`src/rtl/sad_best_k_tracker.sv`:
```
// sad_best_k_tracker
//   Keeps the NUM_BEST lowest-SAD candidates of a motion-estimation search
//   window as a sorted list (slot 0 = lowest SAD) together with their
//   coordinates. One candidate per cycle, no backpressure.
//
// Ports
//   Clk, Rst        clock, asynchronous active-high reset
//   Start           one-cycle pulse: clear list and counter, enter SEARCH
//   InValid/InLast  candidate qualifier / final candidate of the search
//   InX, InY, InSad candidate coordinates and SAD (unsigned)
//   BestSad/X/Y     packed per slot, slot i at [i*W +: W]
//   BestValid       bit i set when slot i holds a real candidate
//   Count           candidates accepted this search (saturating)
//   Busy, Done      state is SEARCH / DONE
module sad_best_k_tracker #(
  parameter int SAD_W    = 32,
  parameter int COORD_W  = 32,
  parameter int NUM_BEST = 2,
  parameter int CNT_W    = 16
) (
  input  logic                        Clk,
  input  logic                        Rst,
  input  logic                        Start,
  input  logic                        InValid,
  input  logic                        InLast,
  input  logic [COORD_W-1:0]          InX,
  input  logic [COORD_W-1:0]          InY,
  input  logic [SAD_W-1:0]            InSad,
  output logic [NUM_BEST*SAD_W-1:0]   BestSad,
  output logic [NUM_BEST*COORD_W-1:0] BestX,
  output logic [NUM_BEST*COORD_W-1:0] BestY,
  output logic [NUM_BEST-1:0]         BestValid,
  output logic [CNT_W-1:0]            Count,
  output logic                        Busy,
  output logic                        Done
);

  typedef enum logic [1:0] {
    ST_IDLE   = 2'd0,
    ST_SEARCH = 2'd1,
    ST_DONE   = 2'd2
  } state_t;

  state_t               r_state;
  logic [SAD_W-1:0]     r_sad [NUM_BEST];
  logic [COORD_W-1:0]   r_x   [NUM_BEST];
  logic [COORD_W-1:0]   r_y   [NUM_BEST];
  logic [NUM_BEST-1:0]  r_vld;
  logic [CNT_W-1:0]     r_cnt;
  logic                 r_busy;
  logic                 r_done;

  logic [NUM_BEST-1:0]  w_lt;
  logic [SAD_W-1:0]     w_sad_nxt [NUM_BEST];
  logic [COORD_W-1:0]   w_x_nxt   [NUM_BEST];
  logic [COORD_W-1:0]   w_y_nxt   [NUM_BEST];
  logic [NUM_BEST-1:0]  w_vld_nxt;
  logic                 w_accept;

  // Saturating increment of the candidate counter.
  function automatic logic [CNT_W-1:0] f_sat_inc(input logic [CNT_W-1:0] v);
    if (v == {CNT_W{1'b1}}) return v;
    return v + 1'b1;
  endfunction

  // Start has priority over a coincident candidate: the candidate is dropped.
  assign w_accept = (r_state == ST_SEARCH) && InValid && !Start;

  // Insertion network. Strict less-than makes ties rank the earlier arrival
  // higher, and an all-ones SAD can never beat an empty (all-ones) slot.
  // Because the list is sorted, w_lt is a thermometer code: slot i takes the
  // new candidate where the code starts, and the slot below it otherwise.
  always_comb begin
    for (int i = 0; i < NUM_BEST; i++) begin
      w_lt[i]      = (InSad < r_sad[i]);
      w_sad_nxt[i] = r_sad[i];
      w_x_nxt[i]   = r_x[i];
      w_y_nxt[i]   = r_y[i];
    end
    w_vld_nxt = r_vld;

    if (w_lt[0]) begin
      w_sad_nxt[0] = InSad;
      w_x_nxt[0]   = InX;
      w_y_nxt[0]   = InY;
      w_vld_nxt[0] = 1'b1;
    end
    for (int i = 1; i < NUM_BEST; i++) begin
      if (w_lt[i]) begin
        if (w_lt[i-1]) begin
          w_sad_nxt[i] = r_sad[i-1];
          w_x_nxt[i]   = r_x[i-1];
          w_y_nxt[i]   = r_y[i-1];
          w_vld_nxt[i] = r_vld[i-1];
        end else begin
          w_sad_nxt[i] = InSad;
          w_x_nxt[i]   = InX;
          w_y_nxt[i]   = InY;
          w_vld_nxt[i] = 1'b1;
        end
      end
    end
  end

  // Control FSM and list registers; the InLast candidate is written on the
  // same edge that enters DONE.
  always_ff @(posedge Clk or posedge Rst) begin
    if (Rst) begin
      r_state <= ST_IDLE;
      r_busy  <= 1'b0;
      r_done  <= 1'b0;
      r_cnt   <= '0;
      r_vld   <= '0;
      for (int i = 0; i < NUM_BEST; i++) begin
        r_sad[i] <= {SAD_W{1'b1}};
        r_x[i]   <= '0;
        r_y[i]   <= '0;
      end
    end else if (Start) begin
      r_state <= ST_SEARCH;
      r_busy  <= 1'b1;
      r_done  <= 1'b0;
      r_cnt   <= '0;
      r_vld   <= '0;
      for (int i = 0; i < NUM_BEST; i++) begin
        r_sad[i] <= {SAD_W{1'b1}};
        r_x[i]   <= '0;
        r_y[i]   <= '0;
      end
    end else if (w_accept) begin
      r_cnt <= f_sat_inc(r_cnt);
      r_vld <= w_vld_nxt;
      for (int i = 0; i < NUM_BEST; i++) begin
        r_sad[i] <= w_sad_nxt[i];
        r_x[i]   <= w_x_nxt[i];
        r_y[i]   <= w_y_nxt[i];
      end
      if (InLast) begin
        r_state <= ST_DONE;
        r_busy  <= 1'b0;
        r_done  <= 1'b1;
      end
    end
  end

  genvar g;
  generate
    for (g = 0; g < NUM_BEST; g++) begin : g_pack
      assign BestSad[g*SAD_W +: SAD_W]     = r_sad[g];
      assign BestX[g*COORD_W +: COORD_W]   = r_x[g];
      assign BestY[g*COORD_W +: COORD_W]   = r_y[g];
    end
  endgenerate

  assign BestValid = r_vld;
  assign Count     = r_cnt;
  assign Busy      = r_busy;
  assign Done      = r_done;

endmodule

```
`config.mk`:
```
export PLATFORM = asap7
export DESIGN_NAME = sad_best_k_tracker
export DESIGN_NICKNAME = d
export VERILOG_FILES = /design/src/rtl/sad_best_k_tracker.sv
export SDC_FILE = /design/constraint.sdc
export NUM_CORES = 1
export LEC_CHECK = 0
export ABC_AREA = 1
export BUFFER_PORTS_ARGS = -buffer_cell BUFx4_ASAP7_75t_R
export CELL_PAD_IN_SITES_DETAIL_PLACEMENT = 0
export CELL_PAD_IN_SITES_GLOBAL_PLACEMENT = 1
export CORE_ASPECT_RATIO = 0.8
export CORE_UTILIZATION = 23
export CORNER = WC
export DETAILED_ROUTE_END_ITERATION = 16
export PLACE_DENSITY = 0.5
export SLEW_MARGIN = 20
export SYNTH_ARGS = -nofsm -noshare
export SYNTH_HDL_FRONTEND = slang
export SYNTH_SLANG_ARGS = --single-unit
```
`constraint.sdc`:
```
# times in ps, capacitances in fF
create_clock -name Clk -period 3520 [get_ports Clk]
set_input_delay 352 -clock Clk [delete_from_list [all_inputs] [get_ports Clk]]
set_output_delay 352 -clock Clk [all_outputs]
set_load 1 [all_outputs]
```
`asap7_excerpts/config.mk`:
```
# From asap7/config.mk (excerpt)
# A value set with ?= is a default, which the design's own settings replace.
export DONT_USE_CELLS          = *x1p*_ASAP7* *xp*_ASAP7*
export DONT_USE_CELLS          += SDF* ICG*
export IO_PLACER_H             ?= M4
export IO_PLACER_V             ?= M5
export MIN_ROUTING_LAYER       ?= M2
export MIN_CLK_ROUTING_LAYER   ?= M4
export MAX_ROUTING_LAYER       ?= M7
```
`asap7_excerpts/tech.lef`:
```
# From asap7/lef/asap7_tech_1x_201209.lef (excerpt)
LAYER M2
  TYPE ROUTING ;
  DIRECTION HORIZONTAL ;
  WIDTH 0.018 ;
  PITCH 0.045 0.036 ;
END M2
LAYER M3
  TYPE ROUTING ;
  DIRECTION VERTICAL ;
  PITCH 0.036 ;
  WIDTH 0.018 ;
END M3
LAYER M4
  TYPE ROUTING ;
  DIRECTION HORIZONTAL ;
  PITCH 0.048 ;
  WIDTH 0.024 ;
END M4
LAYER M5
  TYPE ROUTING ;
  DIRECTION VERTICAL ;
  PITCH 0.048 ;
  WIDTH 0.024 ;
END M5
LAYER M6
  TYPE ROUTING ;
  DIRECTION HORIZONTAL ;
  PITCH 0.064 ;
  WIDTH 0.032 ;
END M6
LAYER M7
  TYPE ROUTING ;
  DIRECTION VERTICAL ;
  PITCH 0.064 ;
  WIDTH 0.032 ;
  TYPE ROUTING ;
  DIRECTION VERTICAL ;
END M7
# From asap7/lef/asap7sc7p5t_28_R_1x_220121a.lef (excerpt)
SITE asap7sc7p5t
  CLASS CORE ;
  SIZE 0.054 BY 0.270 ;
END asap7sc7p5t
```
`asap7_excerpts/setRC.tcl`:
```
# From asap7/setRC.tcl (excerpt)
# Resistance in kohm and capacitance in fF, per um of wire. Final timing uses extracted values instead.
set_layer_rc -layer M2 -resistance 4.62311E-02 -capacitance 1.84542E-01
set_layer_rc -layer M3 -resistance 3.63251E-02 -capacitance 1.53955E-01
set_layer_rc -layer M4 -resistance 2.03083E-02 -capacitance 1.89434E-01
set_layer_rc -layer M5 -resistance 1.93005E-02 -capacitance 1.71593E-01
set_layer_rc -layer M6 -resistance 1.18619E-02 -capacitance 1.76146E-01
set_layer_rc -layer M7 -resistance 1.25311E-02 -capacitance 1.47030E-01
set_wire_rc -signal -resistance 3.23151E-02 -capacitance 1.73323E-01
set_wire_rc -clock -resistance 5.13971E-02 -capacitance 1.44549E-01
```
`asap7_excerpts/cells.lib`:
```
/* Excerpt of the cell library that the flow read, with its values unchanged. It holds, for a
   selection of cell families, the type with the most instances after synthesis (run 1). It also
   covers part of the worst setup path after layout (run 1). Some of that path's arcs have their
   delay table, with only the index points near the path's slews and loads. Further tables are
   examples, with their first few index points only. All files have the units and conditions of the
   first. Everything else is left out. */
/* asap7/lib/NLDM/asap7sc7p5t_AO_RVT_SS_nldm_211120.lib.gz */
library (asap7sc7p5t_AO_RVT_SS_nldm_211120) {
  delay_model : table_lookup;
  capacitive_load_unit (1,ff);
  leakage_power_unit : "1pW";
  time_unit : "1ps";
  voltage_unit : "1V";
  input_threshold_pct_fall : 50;
  input_threshold_pct_rise : 50;
  nom_temperature : 100;
  nom_voltage : 0.63;
  output_threshold_pct_fall : 50;
  output_threshold_pct_rise : 50;
  slew_lower_threshold_pct_fall : 10;
  slew_lower_threshold_pct_rise : 10;
  slew_upper_threshold_pct_fall : 90;
  slew_upper_threshold_pct_rise : 90;
  operating_conditions (PVT_0P63V_100C) {
    process : 1;
    temperature : 100;
    voltage : 0.63;
  }
  lu_table_template (delay_template_7x7_x1) {
    variable_1 : input_net_transition;
    variable_2 : total_output_net_capacitance;
  }
  cell (AOI21x1_ASAP7_75t_R) {
    area : 0.11664;
    pin (Y) {
      direction : output;
      function : "(!A1 * !B) + (!A2 * !B)";
      timing () {
        related_pin : "A2";
        timing_sense : negative_unate;
        timing_type : combinational;
        cell_fall (delay_template_7x7_x1) {
          index_1 ("40, 80");
          index_2 ("0.72, 1.44, 2.88");
          values ( \
            "18.6395, 22.541, 29.6529", \
            "24.4208, 29.4276, 37.9724" \
          );
        }
      }
    }
    pin (A1) {
      direction : input;
      capacitance : 1.02945;
    }
    pin (A2) {
      direction : input;
      capacitance : 0.885352;
    }
    pin (B) {
      direction : input;
      capacitance : 1.06635;
    }
  }
}
/* asap7/lib/NLDM/asap7sc7p5t_INVBUF_RVT_SS_nldm_220122.lib.gz */
library (asap7sc7p5t_INVBUF_RVT_SS_nldm_211120) {
  lu_table_template (delay_template_7x7_x1) {
    variable_1 : input_net_transition;
    variable_2 : total_output_net_capacitance;
  }
  cell (BUFx2_ASAP7_75t_R) {
    area : 0.0729;
    pin (Y) {
      direction : output;
      function : "A";
      timing () {
        related_pin : "A";
        timing_sense : positive_unate;
        timing_type : combinational;
        cell_rise (delay_template_7x7_x1) {
          index_1 ("20, 40");
          index_2 ("11.52, 23.04, 46.08, 92.16");
          values ( \
            "63.53, 100.531, 174.337, 321.807", \
            "70.2806, 107.291, 181.112, 328.579" \
          );
        }
      }
    }
    pin (A) {
      direction : input;
      capacitance : 0.5065;
    }
  }
  cell (BUFx6f_ASAP7_75t_R) {
    area : 0.1458;
    pin (Y) {
      direction : output;
      function : "A";
      timing () {
        related_pin : "A";
        timing_sense : positive_unate;
        timing_type : combinational;
        cell_fall (delay_template_7x7_x1) {
          index_1 ("80, 160, 320");
          index_2 ("2.88, 5.76");
          values ( \
            "45.8207, 49.4843", \
            "59.1864, 63.2342", \
            "76.2117, 80.7925" \
          );
        }
      }
    }
    pin (A) {
      direction : input;
      capacitance : 1.11924;
    }
  }
  cell (INVx1_ASAP7_75t_R) {
    area : 0.04374;
    leakage_power () {
      value : 707.158;
    }
    pin (Y) {
      direction : output;
      function : "!A";
      timing () {
        related_pin : "A";
        timing_sense : negative_unate;
        timing_type : combinational;
        cell_rise (delay_template_7x7_x1) {
          index_1 ("20, 40");
          index_2 ("1.44, 2.88, 5.76");
          values ( \
            "20.0288, 29.3156, 47.7034", \
            "26.8262, 36.9058, 55.3468" \
          );
        }
      }
    }
    pin (A) {
      direction : input;
      capacitance : 0.578766;
    }
  }
}
/* asap7/lib/NLDM/asap7sc7p5t_OA_RVT_SS_nldm_211120.lib.gz */
library (asap7sc7p5t_OA_RVT_SS_nldm_211120) {
  lu_table_template (delay_template_7x7_x1) {
    variable_1 : input_net_transition;
    variable_2 : total_output_net_capacitance;
  }
  power_lut_template (power_template_7x7_x1) {
    variable_1 : input_transition_time;
    variable_2 : total_output_net_capacitance;
  }
  cell (OAI21x1_ASAP7_75t_R) {
    area : 0.11664;
    leakage_power () {
      value : 1909.21;
    }
    pin (Y) {
      direction : output;
      function : "(!A1 * !A2) + (!B)";
      timing () {
        related_pin : "A2";
        timing_sense : negative_unate;
        timing_type : combinational;
        cell_rise (delay_template_7x7_x1) {
          index_1 ("10, 20, 40, 80");
          index_2 ("0.72, 1.44, 2.88");
          values ( \
            "16.3733, 20.9956, 30.1969", \
            "18.913, 23.5581, 32.7193", \
            "23.016, 28.2691, 37.8724", \
            "28.5238, 35.1494, 46.5346" \
          );
        }
      }
      internal_power () {
        related_pin : "B";
        when : "(!A1 * A2)";
        rise_power (power_template_7x7_x1) {
          index_1 ("5, 10");
          index_2 ("0.72, 1.44, 2.88");
          values ( \
            "0.260313, 0.26357, 0.266428", \
            "0.255686, 0.258936, 0.263544" \
          );
        }
      }
    }
    pin (A1) {
      direction : input;
      capacitance : 1.02824;
    }
    pin (A2) {
      direction : input;
      capacitance : 0.874367;
    }
    pin (B) {
      direction : input;
      capacitance : 1.16756;
    }
  }
}
/* asap7/lib/NLDM/asap7sc7p5t_SIMPLE_RVT_SS_nldm_211120.lib.gz */
library (asap7sc7p5t_SIMPLE_RVT_SS_nldm_211120) {
  lu_table_template (delay_template_7x7_x1) {
    variable_1 : input_net_transition;
    variable_2 : total_output_net_capacitance;
  }
  cell (NAND2x1_ASAP7_75t_R) {
    area : 0.08748;
    leakage_power () {
      value : 1019.9;
    }
    pin (Y) {
      direction : output;
      function : "(!A) + (!B)";
      timing () {
        related_pin : "B";
        timing_sense : negative_unate;
        timing_type : combinational;
        cell_fall (delay_template_7x7_x1) {
          index_1 ("5, 10, 20");
          index_2 ("0.72, 1.44, 2.88");
          values ( \
            "9.04854, 12.295, 18.7377", \
            "10.6959, 13.9157, 20.2713", \
            "13.6523, 17.3212, 23.6727" \
          );
        }
      }
    }
    pin (A) {
      direction : input;
      capacitance : 0.924899;
    }
    pin (B) {
      direction : input;
      capacitance : 0.924444;
    }
  }
  cell (NOR2x1_ASAP7_75t_R) {
    area : 0.08748;
    pin (Y) {
      direction : output;
      function : "(!A * !B)";
      timing () {
        related_pin : "B";
        timing_sense : negative_unate;
        timing_type : combinational;
        cell_rise (delay_template_7x7_x1) {
          index_1 ("10, 20");
          index_2 ("1.44, 2.88");
          values ( \
            "18.2622, 27.5688", \
            "21.2471, 30.6211" \
          );
        }
      }
    }
    pin (A) {
      direction : input;
      capacitance : 0.940205;
    }
    pin (B) {
      direction : input;
      capacitance : 0.955654;
    }
  }
}
```
# Yosys cells after proc, flatten, opt, wreduce, memory -nomap -nowiden

Cells that the tools add are included.

Output and inout bits: 212
Register bits after elaboration: 214
Bits of input ports: 101
Logic and storage cells: 64

$add $sub $neg: 1
Eq/ne operators: 3
Reductions and logical operators: 11
Muxes and demuxes: 35
Magnitude comparators: 2

Operators by type and width:

| operator              | count |
|---|---|
| $mux 64               | 6 |
| $mux 32               | 9 |
| $lt 32x32->1          | 2 |
| $mux 16               | 3 |
| $add 16x1->16 const B | 1 |
| $eq 16x16->1 const B  | 1 |
| $mux 1                | 12 |
| $mux 2                | 5 |
| $reduce_and 2->1      | 4 |
| $reduce_bool 2->1     | 4 |
| $ne 3x3->1 const B    | 1 |
| $eq 2x1->1 const B    | 1 |
| $logic_and 1x1->1     | 2 |
| $logic_not 1->1       | 1 |

# Longest topological paths before layout

Gate-level depths: netlist (run 1).

Depth in word-level cells: 8
Gate-level depth with buffers: 13

# Worst setup path before layout (run 1)

OpenSTA, ideal clock, no wires.

Path type: input to register
Start point: in InSad[31]
End point: reg r_sad (netlist bit BestSad[17])
Arrival: 769.1 ps
Path buffers: 4
Setup time: 36.9 ps
Stages: 13
Setup slack: 2714.0 ps
Data required time: 3483.1 ps
Cell sequence: BUFx3 INVx2 NOR2x1 OAI21x1 NOR2x1 NAND3x1 NOR2x1 AOI211x1 BUFx2 BUFx4f BUFx2 AOI21x1 NAND2x1

Cells in the longest elaborated chain, start to end: 3

RTL lines:

| what                          | line | text |
|---|---|---|
| start, declared               | 28   | `input logic [SAD_W-1:0] InSad,` |
| $lt 32x32->1                  | 75   | `w_lt[i] = (InSad < r_sad[i]);` |
| $reduce_bool 2->1 (no line)   | n/a  |  |
| $reduce_and 2->1 (no line)    | n/a  |  |
| end signal, assigned by index | 115  | `r_sad[i] <= {SAD_W{1'b1}};` |
| end signal, assigned by index | 126  | `r_sad[i] <= {SAD_W{1'b1}};` |
| end signal, assigned by index | 134  | `r_sad[i] <= w_sad_nxt[i];` |
| end, declared                 | 45   | `logic [SAD_W-1:0] r_sad [NUM_BEST];` |

No other way between the ends.
A chain may end at the register's enable or synchronous reset.

# Final worst setup path (run 1)

Start point: in InSad[21]
End point: reg r_x (netlist bit BestX[57])

Cells in the longest elaborated chain, start to end: 5

RTL lines:

| what                          | line | text |
|---|---|---|
| $lt 32x32->1                  | 75   |  |
| $mux 32                       | 90   | `if (w_lt[i-1]) begin` |
| $mux 32                       | 89   | `if (w_lt[i]) begin` |
| $mux 64                       | 130  | `end else if (w_accept) begin` |
| $mux 64                       | 119  | `end else if (Start) begin` |
| end signal, assigned by index | 135  | `r_x[i] <= w_x_nxt[i];` |
| end, declared                 | 46   | `logic [COORD_W-1:0] r_x [NUM_BEST];` |

Several ways; a longest one is shown, not always the timed one. The select of a mux whose other input is x is not followed.

# Use of the excerpt's cells after synthesis (run 1)

Cells by type:

| library cell     | count | area (um^2) |
|---|---|---|
| INVx1            | 334   | 14.609 |
| NAND2x1          | 288   | 25.194 |
| OAI21x1          | 262   | 30.560 |
| NOR2x1           | 244   | 21.345 |
| AOI21x1          | 193   | 22.512 |
| BUFx2            | 110   | 8.019 |
| other types (21) | 442   | 111.960 |
| all cells        | 1873  | 234.199 |

# Slew, load and delay along the final worst setup path (run 1)

Loads are pin plus wire capacitance. Wire resistance can move a delay away from a plain table lookup.

Path type: input to register
Arrival at the input port: 352.0 ps

Arc by arc:

| library cell | arc     | transitions  | wire delay to the input (ps) | input transition (ps) | fanout | load (fF) | arc delay (ps) |
|---|---|---|---|---|---|---|---|
| BUFx4        | A -> Y  | fall -> fall | 0.1                          | 0.2                   | 4      | 3.66      | 39.6 |
| INVx1        | A -> Y  | fall -> rise | 0.5                          | 22.7                  | 4      | 3.88      | 36.5 |
| OA21x2       | A2 -> Y | rise -> rise | 0.3                          | 61.7                  | 1      | 1.00      | 44.2 |
| NAND2x1      | B -> Y  | rise -> fall | 0.1                          | 17.0                  | 1      | 1.20      | 15.1 |
| NOR2x1       | B -> Y  | fall -> rise | 0.2                          | 19.5                  | 2      | 2.50      | 27.8 |
| AOI21x1      | A2 -> Y | rise -> fall | 0.4                          | 44.0                  | 1      | 1.05      | 21.0 |
| OAI21x1      | A2 -> Y | fall -> rise | 0.1                          | 22.6                  | 1      | 0.70      | 19.3 |
| BUFx2        | A -> Y  | rise -> rise | 0.1                          | 27.0                  | 19     | 23.48     | 100.3 |
| INVx6        | A -> Y  | rise -> fall | 8.5                          | 185.6                 | 26     | 33.79     | 78.0 |
| BUFx6f       | A -> Y  | fall -> fall | 17.4                         | 128.5                 | 2      | 5.25      | 56.7 |
| BUFx24       | A -> Y  | fall -> fall | 0.7                          | 22.0                  | 26     | 37.80     | 43.3 |
| BUFx24       | A -> Y  | fall -> fall | 28.4                         | 96.3                  | 28     | 37.46     | 69.2 |
| AOI21x1      | A1 -> Y | fall -> rise | 26.9                         | 92.7                  | 1      | 0.95      | 29.5 |
| NOR2x1       | A -> Y  | rise -> fall | 0.1                          | 49.9                  | 1      | 0.99      | 27.8 |
| OAI21x1      | A2 -> Y | fall -> rise | 0.1                          | 29.8                  | 1      | 0.59      | 20.0 |

Arrival: 1064.0 ps
Data required time: 3602.6 ps
Setup slack: 2538.5 ps

==> implementation parameters, run 1 <==
Parameter                              Value

Status
  Result of the run ... complete, no violations

Route
  Number of remaining DRC errors ... 0
  Post-DR vias/cell ... 6.79
  Detailed Route Iter0 Violations ... 243
  Vias post-DR ... 17,600
  Antenna-violating nets left ... 0
  Count of TritonRoute iterations in the first routing pass ... 3
  Total routed wirelength ... 7370 um
  Wire length per cell after detailed routing ... 2.83 um

Timing
  Setup repair after global routing missed its margin ... false
  Fmax achieved ... 1020 MHz
  Period minus WS final ... 981 ps
  Worst slew pin tran ... 245 ps
  Sum of negative setup slack ... 0 ps
  Final count of negative-setup-slack endpoints ... 0
  Setup ws final ... 2539 ps
  Fin. Hold Viols ... 0
  Count of final max-slew check failures ... 0
  Normalized max-slew margin ... 0.235
  Post-Route Skew ... 13.4 ps
  Final worst-path cycle share ... 0.279

Clock network
  Clock buffer depth ... 3
  Worst skew pair latency ... 126 ps
  Clock transition at path regs ... 21 ps
  Clock sinks ... 212
  Clock root buffer master ... BUFx8_ASAP7_75t_R
  Number of setup buffers added after CTS ... 0
  # hold bufs at CTS ... 0
  CTS Buf Count ... 16
  Number of H-tree branching levels ... 1
  Resized cells post-CTS ... 0
  CTS tree ... built

Synth
  Register bit count reported by yosys ... 212
  Top cells by area in the synthesized netlist ... DFFASRHQNx1_ASAP7_75t_R, OAI21x1_ASAP7_75t_R, NAND2x1_ASAP7_75t_R
  Number of synthesis warnings ... 1
  Unique cell type count in the Yosys netlist ... 27
  Largest area contributor in the synthesized netlist ... DFFASRHQNx1_ASAP7_75t_R
  Syn avg cell area ... 0.125 um^2
  Cell count after synthesis ... 1,873
  Fraction of the yosys area taken by sequential cells ... 0.343
  Portion of synthesized cell area occupied by the leading cell type ... 0.343
  Cell area after synthesis ... 234 um^2

Power
  Net switching power of the design ... 0.0723 mW
  Switching power share of the total ... 0.397
  Share of power burned in the clock network ... 0.276
  Comb power frac ... 0.428
  Power per unit of standard cell area ... 633 mW/mm^2
  Maximum vdd drop ... 0.242 mV
  Leakage power ... 3120 nW
  Sequential fraction of design power ... 0.296
  Internal power component ... 0.107 mW

Placement
  DP Cell Count ... 2,557
  DPL Wire Length ... 5110 um
  Final Wtd Congestion ... 0.543
  Minimum setup slack after placement ... 2422 ps
  Number of port buffers ... 312
  Placed Area ... 276 um^2

Global routing
  Global-route wire length before repair ... 10,800 um
  Number of global-route vias before repair ... 16,700
  Overall global routing resource usage ... 0.0763
  Pin count of the biggest net entering global routing ... 68
  Total grt overflow ... 0

Floorplan
  Placeable core area ... 0.00101 mm^2
  Die ar. ... 0.00115 mm^2
  Starting density of the core ... 0.232
  Io pins ... 313
  Site row count ... 105
  Floorplan die height ... 30.5 um
  Die extent in x ... 37.7 um

Finish
  Finished Cell Area ... 288 um^2
  Sequential Area ... 80.4 um^2
  Layout-stage area growth over the synthesis result ... 22.8%
  Ant. Diodes ... 0
  Final standard cell count with taps included and fillers excluded ... 2,600
  Final-layout fill cell count ... 4,757
  Util after Layout ... 0.285
  Final net count ... 2,429
  Fraction of final layout cells sized beyond drive strength 1 ... 0.209
  Area used by multi-input combinational logic ... 129 um^2

Setup path
  Critical Path Sink Type ... register
  Critical path fanouts, max ... 28
  Endpoint arrival time on the critical path ... 1064 ps
  Startpoint types ... primary input
  Required time reported for the critical path endpoint ... 3603 ps
  Start-to-end type of the worst setup path ... primary input to register

Run
  Max-capacitance violation count ... 0

Hold path
  Class of the worst hold path ... register to register
worst paths after layout:
kind,slack [ps],cells past startpoint,start,to
setup / recovery,2539,15,InSad[21],BestX[57]
hold / removal,85,1,BestValid[1],BestValid[1]
setup reg to reg,2685,13,BestSad[25],BestX[57]
hold reg to reg,85,1,BestValid[1],BestValid[1]
max in group asynchronous,3004,3,Rst,BestSad[55]
min in group asynchronous,279,2,Rst,BestY[26]
metal layers:
metal	global-route usage	wire [um]
M7	0	0
M6	0	0
M4	0.0197	477
M3	0.149	3420
M5	0.0129	216
M2	0.189	3250
synth_stat cells, drive strengths merged:
| library cell | number |
|---|---|
| DFFASRHQN | 212 |
| OA21 | 9 |
| AOI22 | 4 |
| AOI21 | 193 |
| BUF | 134 |
| NAND3 | 7 |
| AND2 | 26 |
| NAND2 | 289 |
| INV | 339 |
| MAJ | 11 |
| OAI22 | 1 |
| AND4 | 2 |
| AO22 | 2 |
| TIEHI | 1 |
| NOR2 | 244 |
| AND3 | 5 |
| AOI211 | 68 |
| OAI21 | 262 |
| AO21 | 8 |
| XNOR2 | 6 |
| NOR3 | 6 |
| XOR2 | 44 |
per-stage QoR:
| step | hold slack [ps] | total power, mW |
|---|---|---|
| after CTS | 85.8 | 0.183 |
| after global routing | 89.8 | 0.191 |
| after detailed placement | 84.2 | 0.132 |
| after floorplan | 79.8 | 0.109 |
| after global placement | 83.7 | 0.132 |
| final | 85.2 | 0.182 |
placed cells by master, fill, tap and decap left out, types with 6 or more instances in the layout:
cell / netlist / final
AO21x1_ASAP7_75t_R: 8 / 8
BUFx4_ASAP7_75t_R: 0 / 311
AOI211x1_ASAP7_75t_R: 68 / 68
BUFx6f_ASAP7_75t_R: 0 / 6
NAND3x1_ASAP7_75t_R: 7 / 7
OAI21x1_ASAP7_75t_R: 262 / 262
NAND2x1_ASAP7_75t_R: 288 / 288
BUFx5_ASAP7_75t_R: 0 / 15
NOR2x1_ASAP7_75t_R: 244 / 244
AND2x2_ASAP7_75t_R: 26 / 26
TIEHIx1_ASAP7_75t_R: 1 / 212
BUFx16f_ASAP7_75t_R: 0 / 25
XOR2x2_ASAP7_75t_R: 43 / 43
INVx1_ASAP7_75t_R: 334 / 333
OA21x2_ASAP7_75t_R: 9 / 9
DFFASRHQNx1_ASAP7_75t_R: 212 / 212
MAJx2_ASAP7_75t_R: 11 / 11
BUFx2_ASAP7_75t_R: 110 / 11
XNOR2x2_ASAP7_75t_R: 6 / 6
NOR3x1_ASAP7_75t_R: 6 / 6
AOI21x1_ASAP7_75t_R: 193 / 193
logic make-up (layout without fill, tap and decap cells):
family,Yosys count,count (layout),share of synthesized area
compound gates,547,547,0.289
xor+xnor,50,50,0.0343
fa+ha+maj,11,11,0.00616
flops,212,212,0.343
buf+inv,473,726,0.107
simple gates,579,579,0.221
other cells,1,212,0.000187
critical path, stage by stage:
cell and delay [ps]:
BUFx4_ASAP7_75t_R 40, INVx1_ASAP7_75t_R 37, OA21x2_ASAP7_75t_R 44, NAND2x1_ASAP7_75t_R 15, NOR2x1_ASAP7_75t_R 28, AOI21x1_ASAP7_75t_R 21, OAI21x1_ASAP7_75t_R 19, BUFx2_ASAP7_75t_R 100
INVx6_ASAP7_75t_R 78, BUFx6f_ASAP7_75t_R 57, BUFx24_ASAP7_75t_R 43, BUFx24_ASAP7_75t_R 69, AOI21x1_ASAP7_75t_R 30, NOR2x1_ASAP7_75t_R 28, OAI21x1_ASAP7_75t_R 20
power groups by stage:
stage	registers [mW]	clock network [mW]	logic, mW
floorplan	0.0545	0	0.0544
finish	0.0539	0.0502	0.0780
global placement	0.0547	0	0.0768
global route	0.0542	0.0536	0.0829
CTS	0.0539	0.0518	0.0773
detailed placement	0.0548	0	0.0771
cell type report:
type,count,share of cell area
Clock buffer,22,0.0201
Clock inverter,5,0.00147
Inverter,339,0.0522
Multi-Input combinational cell,1187,0.448
Sequential cell,212,0.279
Tap cell,263,0.0267
Tie cell,212,0.0322
Timing Repair Buffer,360,0.140
flip-flops by register name, summed over array words and instances, names as in the netlist:
signal and count:
BestSad 64, BestValid 2, BestX 64, BestY 64
Count 16, Done 1, r_state 1
(Power assumes the default switching activity.)
==> run 2, diff against run 1 <==
ABC_AREA = 0   (was 1)
PLACE_DENSITY = 0.51   (was 0.5)
clock period = 940 ps   (was 3520 ps; I/O delays follow)
==> run 2 against run 1 <==
Non-clock buffer count is 22 lower. Die area is 16% lower. Synthesized cell count is 23% lower.
==> implementation parameters, run 2 <==
Parameter                              Value

Status
  Result of the run ... complete, no violations

Global routing
  Total grt overflow ... 0 (unchanged)
  Overall global routing resource usage ... 0.0745 (-0.00178)
  Number of global-route vias before repair ... 14,200 (-15%)
  Global-route wire length before repair ... 8910 um (-17%)
  Pin count of the biggest net entering global routing ... 80 (+18%)

Power
  Maximum vdd drop ... 0.968 mV (+300%)
  Power per unit of standard cell area ... 2370 mW/mm^2 (+270%)
  Leakage power ... 2760 nW (-12%)
  Power consumption ... 0.571 mW (+210%)

Synth
  Async set or reset register ratio after synthesis ... 1.00 (unchanged)
  Most numerous cell types in the synthesized netlist ... INVx1_ASAP7_75t_R, OR3x1_ASAP7_75t_R, DFFASRHQNx1_ASAP7_75t_R, OA211x2_ASAP7_75t_R, AND2x2_ASAP7_75t_R
  Flip-flop cell with the highest count after synthesis ... DFFASRHQNx1_ASAP7_75t_R
  Top cells by area in the synthesized netlist ... DFFASRHQNx1_ASAP7_75t_R, OR3x1_ASAP7_75t_R, INVx1_ASAP7_75t_R
  Syn avg cell area ... 0.133 um^2 (+6.6%)
  Unique cell type count in the Yosys netlist ... 36 (+33%)
  Largest area contributor in the synthesized netlist ... DFFASRHQNx1_ASAP7_75t_R
  Cell area after synthesis ... 193 um^2 (-17%)
  Cell count after synthesis ... 1,450 (-23%)
  Most frequent cell after synthesis ... INVx1_ASAP7_75t_R
  Portion of synthesized cell area occupied by the leading cell type ... 0.416 (+0.0727)
  Number of synthesis warnings ... 1 (unchanged)
  Register bit count reported by yosys ... 212 (unchanged)
  Fraction of the yosys area taken by sequential cells ... 0.416 (+0.0727)

Route
  Length of routed M3 wiring ... 2840 um (-17%)
  Post-DR vias/cell ... 7.08 (+4.4%)
  Detailed Route Iter0 Violations ... 288 (+19%)
  M4 Wirelength ... 438 um (-8.2%)
  Number of remaining DRC errors ... 0 (unchanged)
  Antenna-violating nets left ... 0 (unchanged)
  Count of TritonRoute iterations in the first routing pass ... 4 (+1)
  Vias post-DR ... 15,200 (-14%)
  Total routed wirelength ... 6120 um (-17%)
  Wire length on M2 ... 2580 um (-21%)
  Wire length per cell after detailed routing ... 2.85 um (+0.57%)

Placement
  DPL Wire Length ... 4110 um (-19%)
  Number of port buffers ... 312 (unchanged)
  Final Wtd Congestion ... 0.551 (+1.5%)

Finish
  Leading cell type in the layout, fill and taps excluded ... BUFx4_ASAP7_75t_R
  Area used by multi-input combinational logic ... 89.5 um^2 (-30%)
  Final net count ... 2,004 (-17%)
  Sequential Area ... 80.4 um^2 (unchanged)
  Fraction of final layout cells sized beyond drive strength 1 ... 0.364 (+0.154)
  Layout-stage area growth over the synthesis result ... 24.4%
  Final-layout fill cell count ... 4,007 (-16%)
  Commonest cells after routing, fill and taps aside ... BUFx4_ASAP7_75t_R, INVx1_ASAP7_75t_R, OR3x1_ASAP7_75t_R
  Ant. Diodes ... 0 (unchanged)
  Util after Layout ... 0.290 (+0.00520)

Floorplan
  Io pins ... 313 (unchanged)
  Floorplan die height ... 27.9 um (-8.6%)
  Die extent in x ... 34.4 um (-8.7%)
  Starting density of the core ... 0.233 (+0.00114)
  Placeable core area ... 830 um^2 (-18%)
  Site row count ... 95 (-9.5%)
  Die ar. ... 961 um^2 (-16%)

Setup path
  Critical path fanouts, max ... 45 (+61%)
  Startpoint types ... register
  Endpoint arrival time on the critical path ... 849 ps (-215 ps)
  Register-to-Register Setup Slack ... 180 ps (-2506 ps)
  Critical Path Sink Type ... register
  Required time reported for the critical path endpoint ... 1029 ps (-2574 ps)
  Start-to-end type of the worst setup path ... register to register

Clock network
  # hold bufs at CTS ... 0 (unchanged)
  Clock buffer depth ... 3 (unchanged)
  Clock root buffer master ... BUFx8_ASAP7_75t_R
  Clock sinks ... 212 (unchanged)
  CTS tree ... built
  Worst skew pair latency ... 124 ps (-2 ps)
  Number of setup buffers added after CTS ... 0 (unchanged)
  Resized cells post-CTS ... 0 (unchanged)
  Clock transition at path regs ... 23 ps (+2 ps)
  CTS Buf Count ... 15 (-1)
  Number of H-tree branching levels ... 1 (unchanged)

Timing
  Normalized max-slew margin ... 0.220 (-0.0155)
  Setup repair after global routing missed its margin ... false
  Worst slack on hold paths ... 13.9 ps (-71.2 ps)
  Final count of negative-setup-slack endpoints ... 0 (unchanged)
  Final worst-path cycle share ... 0.809
  Post-Route Skew ... 13.4 ps (+0.0425 ps)
  Fin. Hold Viols ... 0 (unchanged)
  Worst slew pin tran ... 250 ps (+4.96 ps)
  Count of final max-slew check failures ... 0 (unchanged)
  Sum of negative setup slack ... 0 ps (unchanged)
  Period minus WS final ... 760 ps
  Fmax achieved ... 1320 MHz

Hold path
  Class of the worst hold path ... primary input to register

Run
  Max-capacitance violation count ... 0 (unchanged)
-- run 2: final cells by class --
cell class	count	area share
clock buffers	20	0.0221
clock inverters	3	0.00115
inverters	311	0.0570
multi-input cells	813	0.372
flip-flops and latches	212	0.334
well taps	238	0.0289
tie cells	212	0.0386
repair buffers	338	0.146
-- run 2: final timing paths --
path,startpoint,endpoint,cells past startpoint
min in group asynchronous,Rst,BestY[43],2
min,Start,BestY[58],2
max in group asynchronous,Rst,BestSad[3],4
max,BestSad[27],BestY[1],9
max reg2reg,BestSad[27],BestY[1],9
min reg2reg,Count[15],Count[14],1
-- run 2: cell families after synthesis --
family / count (synthesis) / share of synthesized area
AO/OA/AOI/OAI: 276 / 0.189
XOR/XNOR: 38 / 0.0316
adder cells (fa/ha/maj): 13 / 0.00883
buffers and inverters: 424 / 0.121
flip-flops: 212 / 0.416
other: 1 / 0.000226
AND/OR/NAND/NOR: 486 / 0.234
-- run 2: where the power goes --
part           total, mW  internal (mW)  switching (mW)
Sequential         0.199          0.180          0.0185
Combinational      0.197          0.102          0.0933
Clock              0.175         0.0935          0.0814
Total              0.571          0.375           0.193
-- run 2: metal layers --
metal,up-vias,track usage,part of all wire
M1,5446,-,-
M2,8795,0.178,0.42
M3,760,0.147,0.46
M4,210,0.0228,0.072
M5,0,0.0163,0.042
M6,0,0,0
M7,-,0,0
-- run 2: per-stage QoR --
stage               area, um^2  std cells  worst slack, ps
global route               240       2147              156
global placement           234       2121              172
CTS                        240       2146              183
floorplan                  203       1661              114
detailed placement         235       2123              168
finish                     240       2147              180
-- run 2: worst max-delay path: stages, from the launching register on --
cell	delay, ps
DFFASRHQNx1_ASAP7_75t_R	114
XOR2x2_ASAP7_75t_R	55
OA211x2_ASAP7_75t_R	61
AND2x2_ASAP7_75t_R	35
AO221x1_ASAP7_75t_R	45
AO221x2_ASAP7_75t_R	96
OR3x2_ASAP7_75t_R	120
BUFx6f_ASAP7_75t_R	66
OR3x1_ASAP7_75t_R	71
NAND2x2_ASAP7_75t_R	20
==> run 3, diff against run 2 <==
clock period = 720 ps   (was 940 ps; I/O delays follow)
==> run 3 against run 2 <==
Register-to-register slack got worse by 140 ps. First-iteration DRC count is 11% higher. Final cell count up 1.8%. Global-route usage increased by 0.098 points. Worst hold slack worse by 10 ps. Sequential share of layout area down 0.59 points. Die area stayed put. Sequential power increased by 30%. Via count is 2.0% higher. Setup slack lost 140 ps. Largest cell class unchanged. Largest power group is now combinational logic.
==> implementation parameters, run 3 (same netlist as run 2, synthesis figures left out) <==
Parameter                              Value

Clock network
  Clock transition at path regs ... 27 ps (+4 ps)
  CTS Buf Count ... 16 (+1)
  Clock sinks ... 212 (unchanged)
  Clock buffer depth ... 3 (unchanged)
  CTS tree ... built
  Worst skew pair latency ... 122 ps (-2 ps)
  Clock root buffer master ... BUFx8_ASAP7_75t_R
  Number of H-tree branching levels ... 1 (unchanged)

Timing
  Normalized max-slew margin ... 0.313 (+0.0932)
  Period minus WS final ... 682 ps (-77.9 ps)
  Final count of negative-setup-slack endpoints ... 0 (unchanged)
  Worst slew pin tran ... 220 ps (-29.8 ps)
  Fmax achieved ... 1470 MHz (+11%)
  Fin. Hold Viols ... 0 (unchanged)
  Post-Route Skew ... 10.1 ps (-3.32 ps)
  Final worst-path cycle share ... 0.948 (+0.139)
  Sum of negative setup slack ... 0 ps (unchanged)
  Setup repair after global routing missed its margin ... false
  Count of final max-slew check failures ... 0 (unchanged)

Floorplan
  Placeable core area ... 830 um^2 (unchanged)
  Die ar. ... 961 um^2 (unchanged)
  Floorplan die height ... 27.9 um (unchanged)
  Die extent in x ... 34.4 um (unchanged)
  Site row count ... 95 (unchanged)
  Starting density of the core ... 0.233 (unchanged)
  Io pins ... 313 (unchanged)

Route
  Number of remaining DRC errors ... 0 (unchanged)
  Post-DR vias/cell ... 7.10 (+0.15%)
  Total routed wirelength ... 6180 um (+1.0%)
  Length of routed M3 wiring ... 2850 um (+0.28%)
  Antenna-violating nets left ... 0 (unchanged)
  M4 Wirelength ... 451 um (+3.0%)
  Vias post-DR ... 15,500 (+2.0%)
  Detailed Route Iter0 Violations ... 320 (+11%)
  Count of TritonRoute iterations in the first routing pass ... 4 (unchanged)
  Wire length per cell after detailed routing ... 2.83 um (-0.76%)
  Wire length on M2 ... 2630 um (+1.8%)

Global routing
  Number of global-route vias before repair ... 14,300 (+0.68%)
  Global-route wire length before repair ... 9030 um (+1.3%)
  Overall global routing resource usage ... 0.0755 (+0.000978)
  Total grt overflow ... 0 (unchanged)
  Pin count of the biggest net entering global routing ... 82 (+2.5%)

Power
  Internal power component ... 0.503 mW (+34%)
  Power per unit of standard cell area ... 3120 mW/mm^2 (+31%)
  Comb power frac ... 0.346 (about the same)
  Maximum vdd drop ... 1.24 mV (+29%)
  Sequential fraction of design power ... 0.340 (-0.008)
  Net switching power of the design ... 0.258 mW (+33%)
  Share of power burned in the clock network ... 0.314 (+0.008)
  Switching power share of the total ... 0.338 (-0.000822)
  Leakage power ... 2850 nW (+3.3%)

Placement
  DP Cell Count ... 2,152 (+1.4%)
  Number of port buffers ... 312 (unchanged)
  DPL Wire Length ... 4350 um (+5.7%)
  Final Wtd Congestion ... 0.539 (-2.2%)

Finish
  Fraction of final layout cells sized beyond drive strength 1 ... 0.376 (+0.0127)
  Final-layout fill cell count ... 4,010 (+0.075%)
  Commonest cells after routing, fill and taps aside ... BUFx4_ASAP7_75t_R, INVx1_ASAP7_75t_R, OR3x1_ASAP7_75t_R
  Ant. Diodes ... 0 (unchanged)
  Leading cell type in the layout, fill and taps excluded ... BUFx4_ASAP7_75t_R
  Final net count ... 2,040 (+1.8%)
  Final standard cell count with taps included and fillers excluded ... 2,186 (+1.8%)
  Layout-stage area growth over the synthesis result ... 26.6%

Setup path
  Endpoint arrival time on the critical path ... 765 ps (-84 ps)
  Critical Path Sink Type ... register
  Launching instance or port of the critical path ... BestSad[7]
  Start-to-end type of the worst setup path ... register to register
  Critical path fanouts, max ... 22 (-51%)
  Startpoint types ... register
  Depth of the worst register-to-register path ... 10 (+1)
  Startpoint of the most critical register-to-register path ... BestSad[7]
  Required time reported for the critical path endpoint ... 803 ps (-226 ps)

Run
  Max-capacitance violation count ... 0 (unchanged)

Status
  Result of the run ... complete, no violations

Hold path
  Class of the worst hold path ... primary input to asynchronous set/reset pin
-- run 3: repair_timing --
action                                 in CTS  in global routing
setup buffers                               0                  0
gates resized for setup                     0                  0
endpoints found under the hold margin      46                  0
hold buffers                                3                  0
-- run 3: metrics by stage --
step	hold WS [ps]	setup slack, ps	area (um^2)	utilization	total power, mW
2_1_floorplan	84.6	79.7	203	-	0.436
3_3_place_gp	87.5	42.3	237	0.286	0.529
3_5_place_dp	88.9	36.8	237	0.286	0.529
4_1_cts	1.22	32.7	244	0.294	0.772
5_1_grt	0.463	15.9	245	0.295	0.796
6_report	3.51	37.6	245	0.295	0.763
-- run 3: worst paths after layout --
kind / to / slack (ps)
setup / recovery: BestY[51] / 38
hold / removal: BestY[11] / 4
setup reg to reg: BestY[51] / 38
hold reg to reg: Count[14] / 89
max in group asynchronous: BestSad[6] / 463
min in group Clk: BestX[33] / 8
-- run 3: area by class of cell --
type                       instances  area, um^2  share of cell area
tie                              212        9.27              0.0379
sequential                       212        80.4               0.328
clock buffer                      24        5.76              0.0235
multi-input combinational        813        89.5               0.366
tap                              238        6.94              0.0284
timing repair buffer             373        38.8               0.159
clock inverter                     3       0.292             0.00119
inverter                         311        13.8              0.0563
-- run 3: power by group through the flow --
stage / logic (mW) / registers, mW / clock network, mW
after detailed placement: 0.266 / 0.264 / 0
after CTS: 0.267 / 0.260 / 0.246
final: 0.264 / 0.259 / 0.240
after global placement: 0.265 / 0.264 / 0
after floorplan: 0.178 / 0.258 / 0
after global routing: 0.280 / 0.262 / 0.255
-- run 3: worst max-delay path: stages (launching register included) --
cell and delay (ps):
DFFASRHQNx1_ASAP7_75t_R 112, XOR2x1_ASAP7_75t_R 47, OA211x2_ASAP7_75t_R 61, OA211x2_ASAP7_75t_R 57, OA211x2_ASAP7_75t_R 50, OA211x2_ASAP7_75t_R 67, BUFx6f_ASAP7_75t_R 49, BUFx6f_ASAP7_75t_R 50
OR3x1_ASAP7_75t_R 46, OA211x2_ASAP7_75t_R 61, AOI211x1_ASAP7_75t_R 23
-- run 3: routing by layer --
| layer | up-vias | part of all wire | track usage |
|---|---|---|---|
| M7 | - | 0 | 0 |
| M6 | 0 | 0 | 0 |
| M3 | 822 | 0.46 | 0.148 |
| M2 | 8949 | 0.42 | 0.184 |
| M1 | 5522 | - | - |
| M5 | 0 | 0.041 | 0.0148 |
| M4 | 218 | 0.073 | 0.0212 |
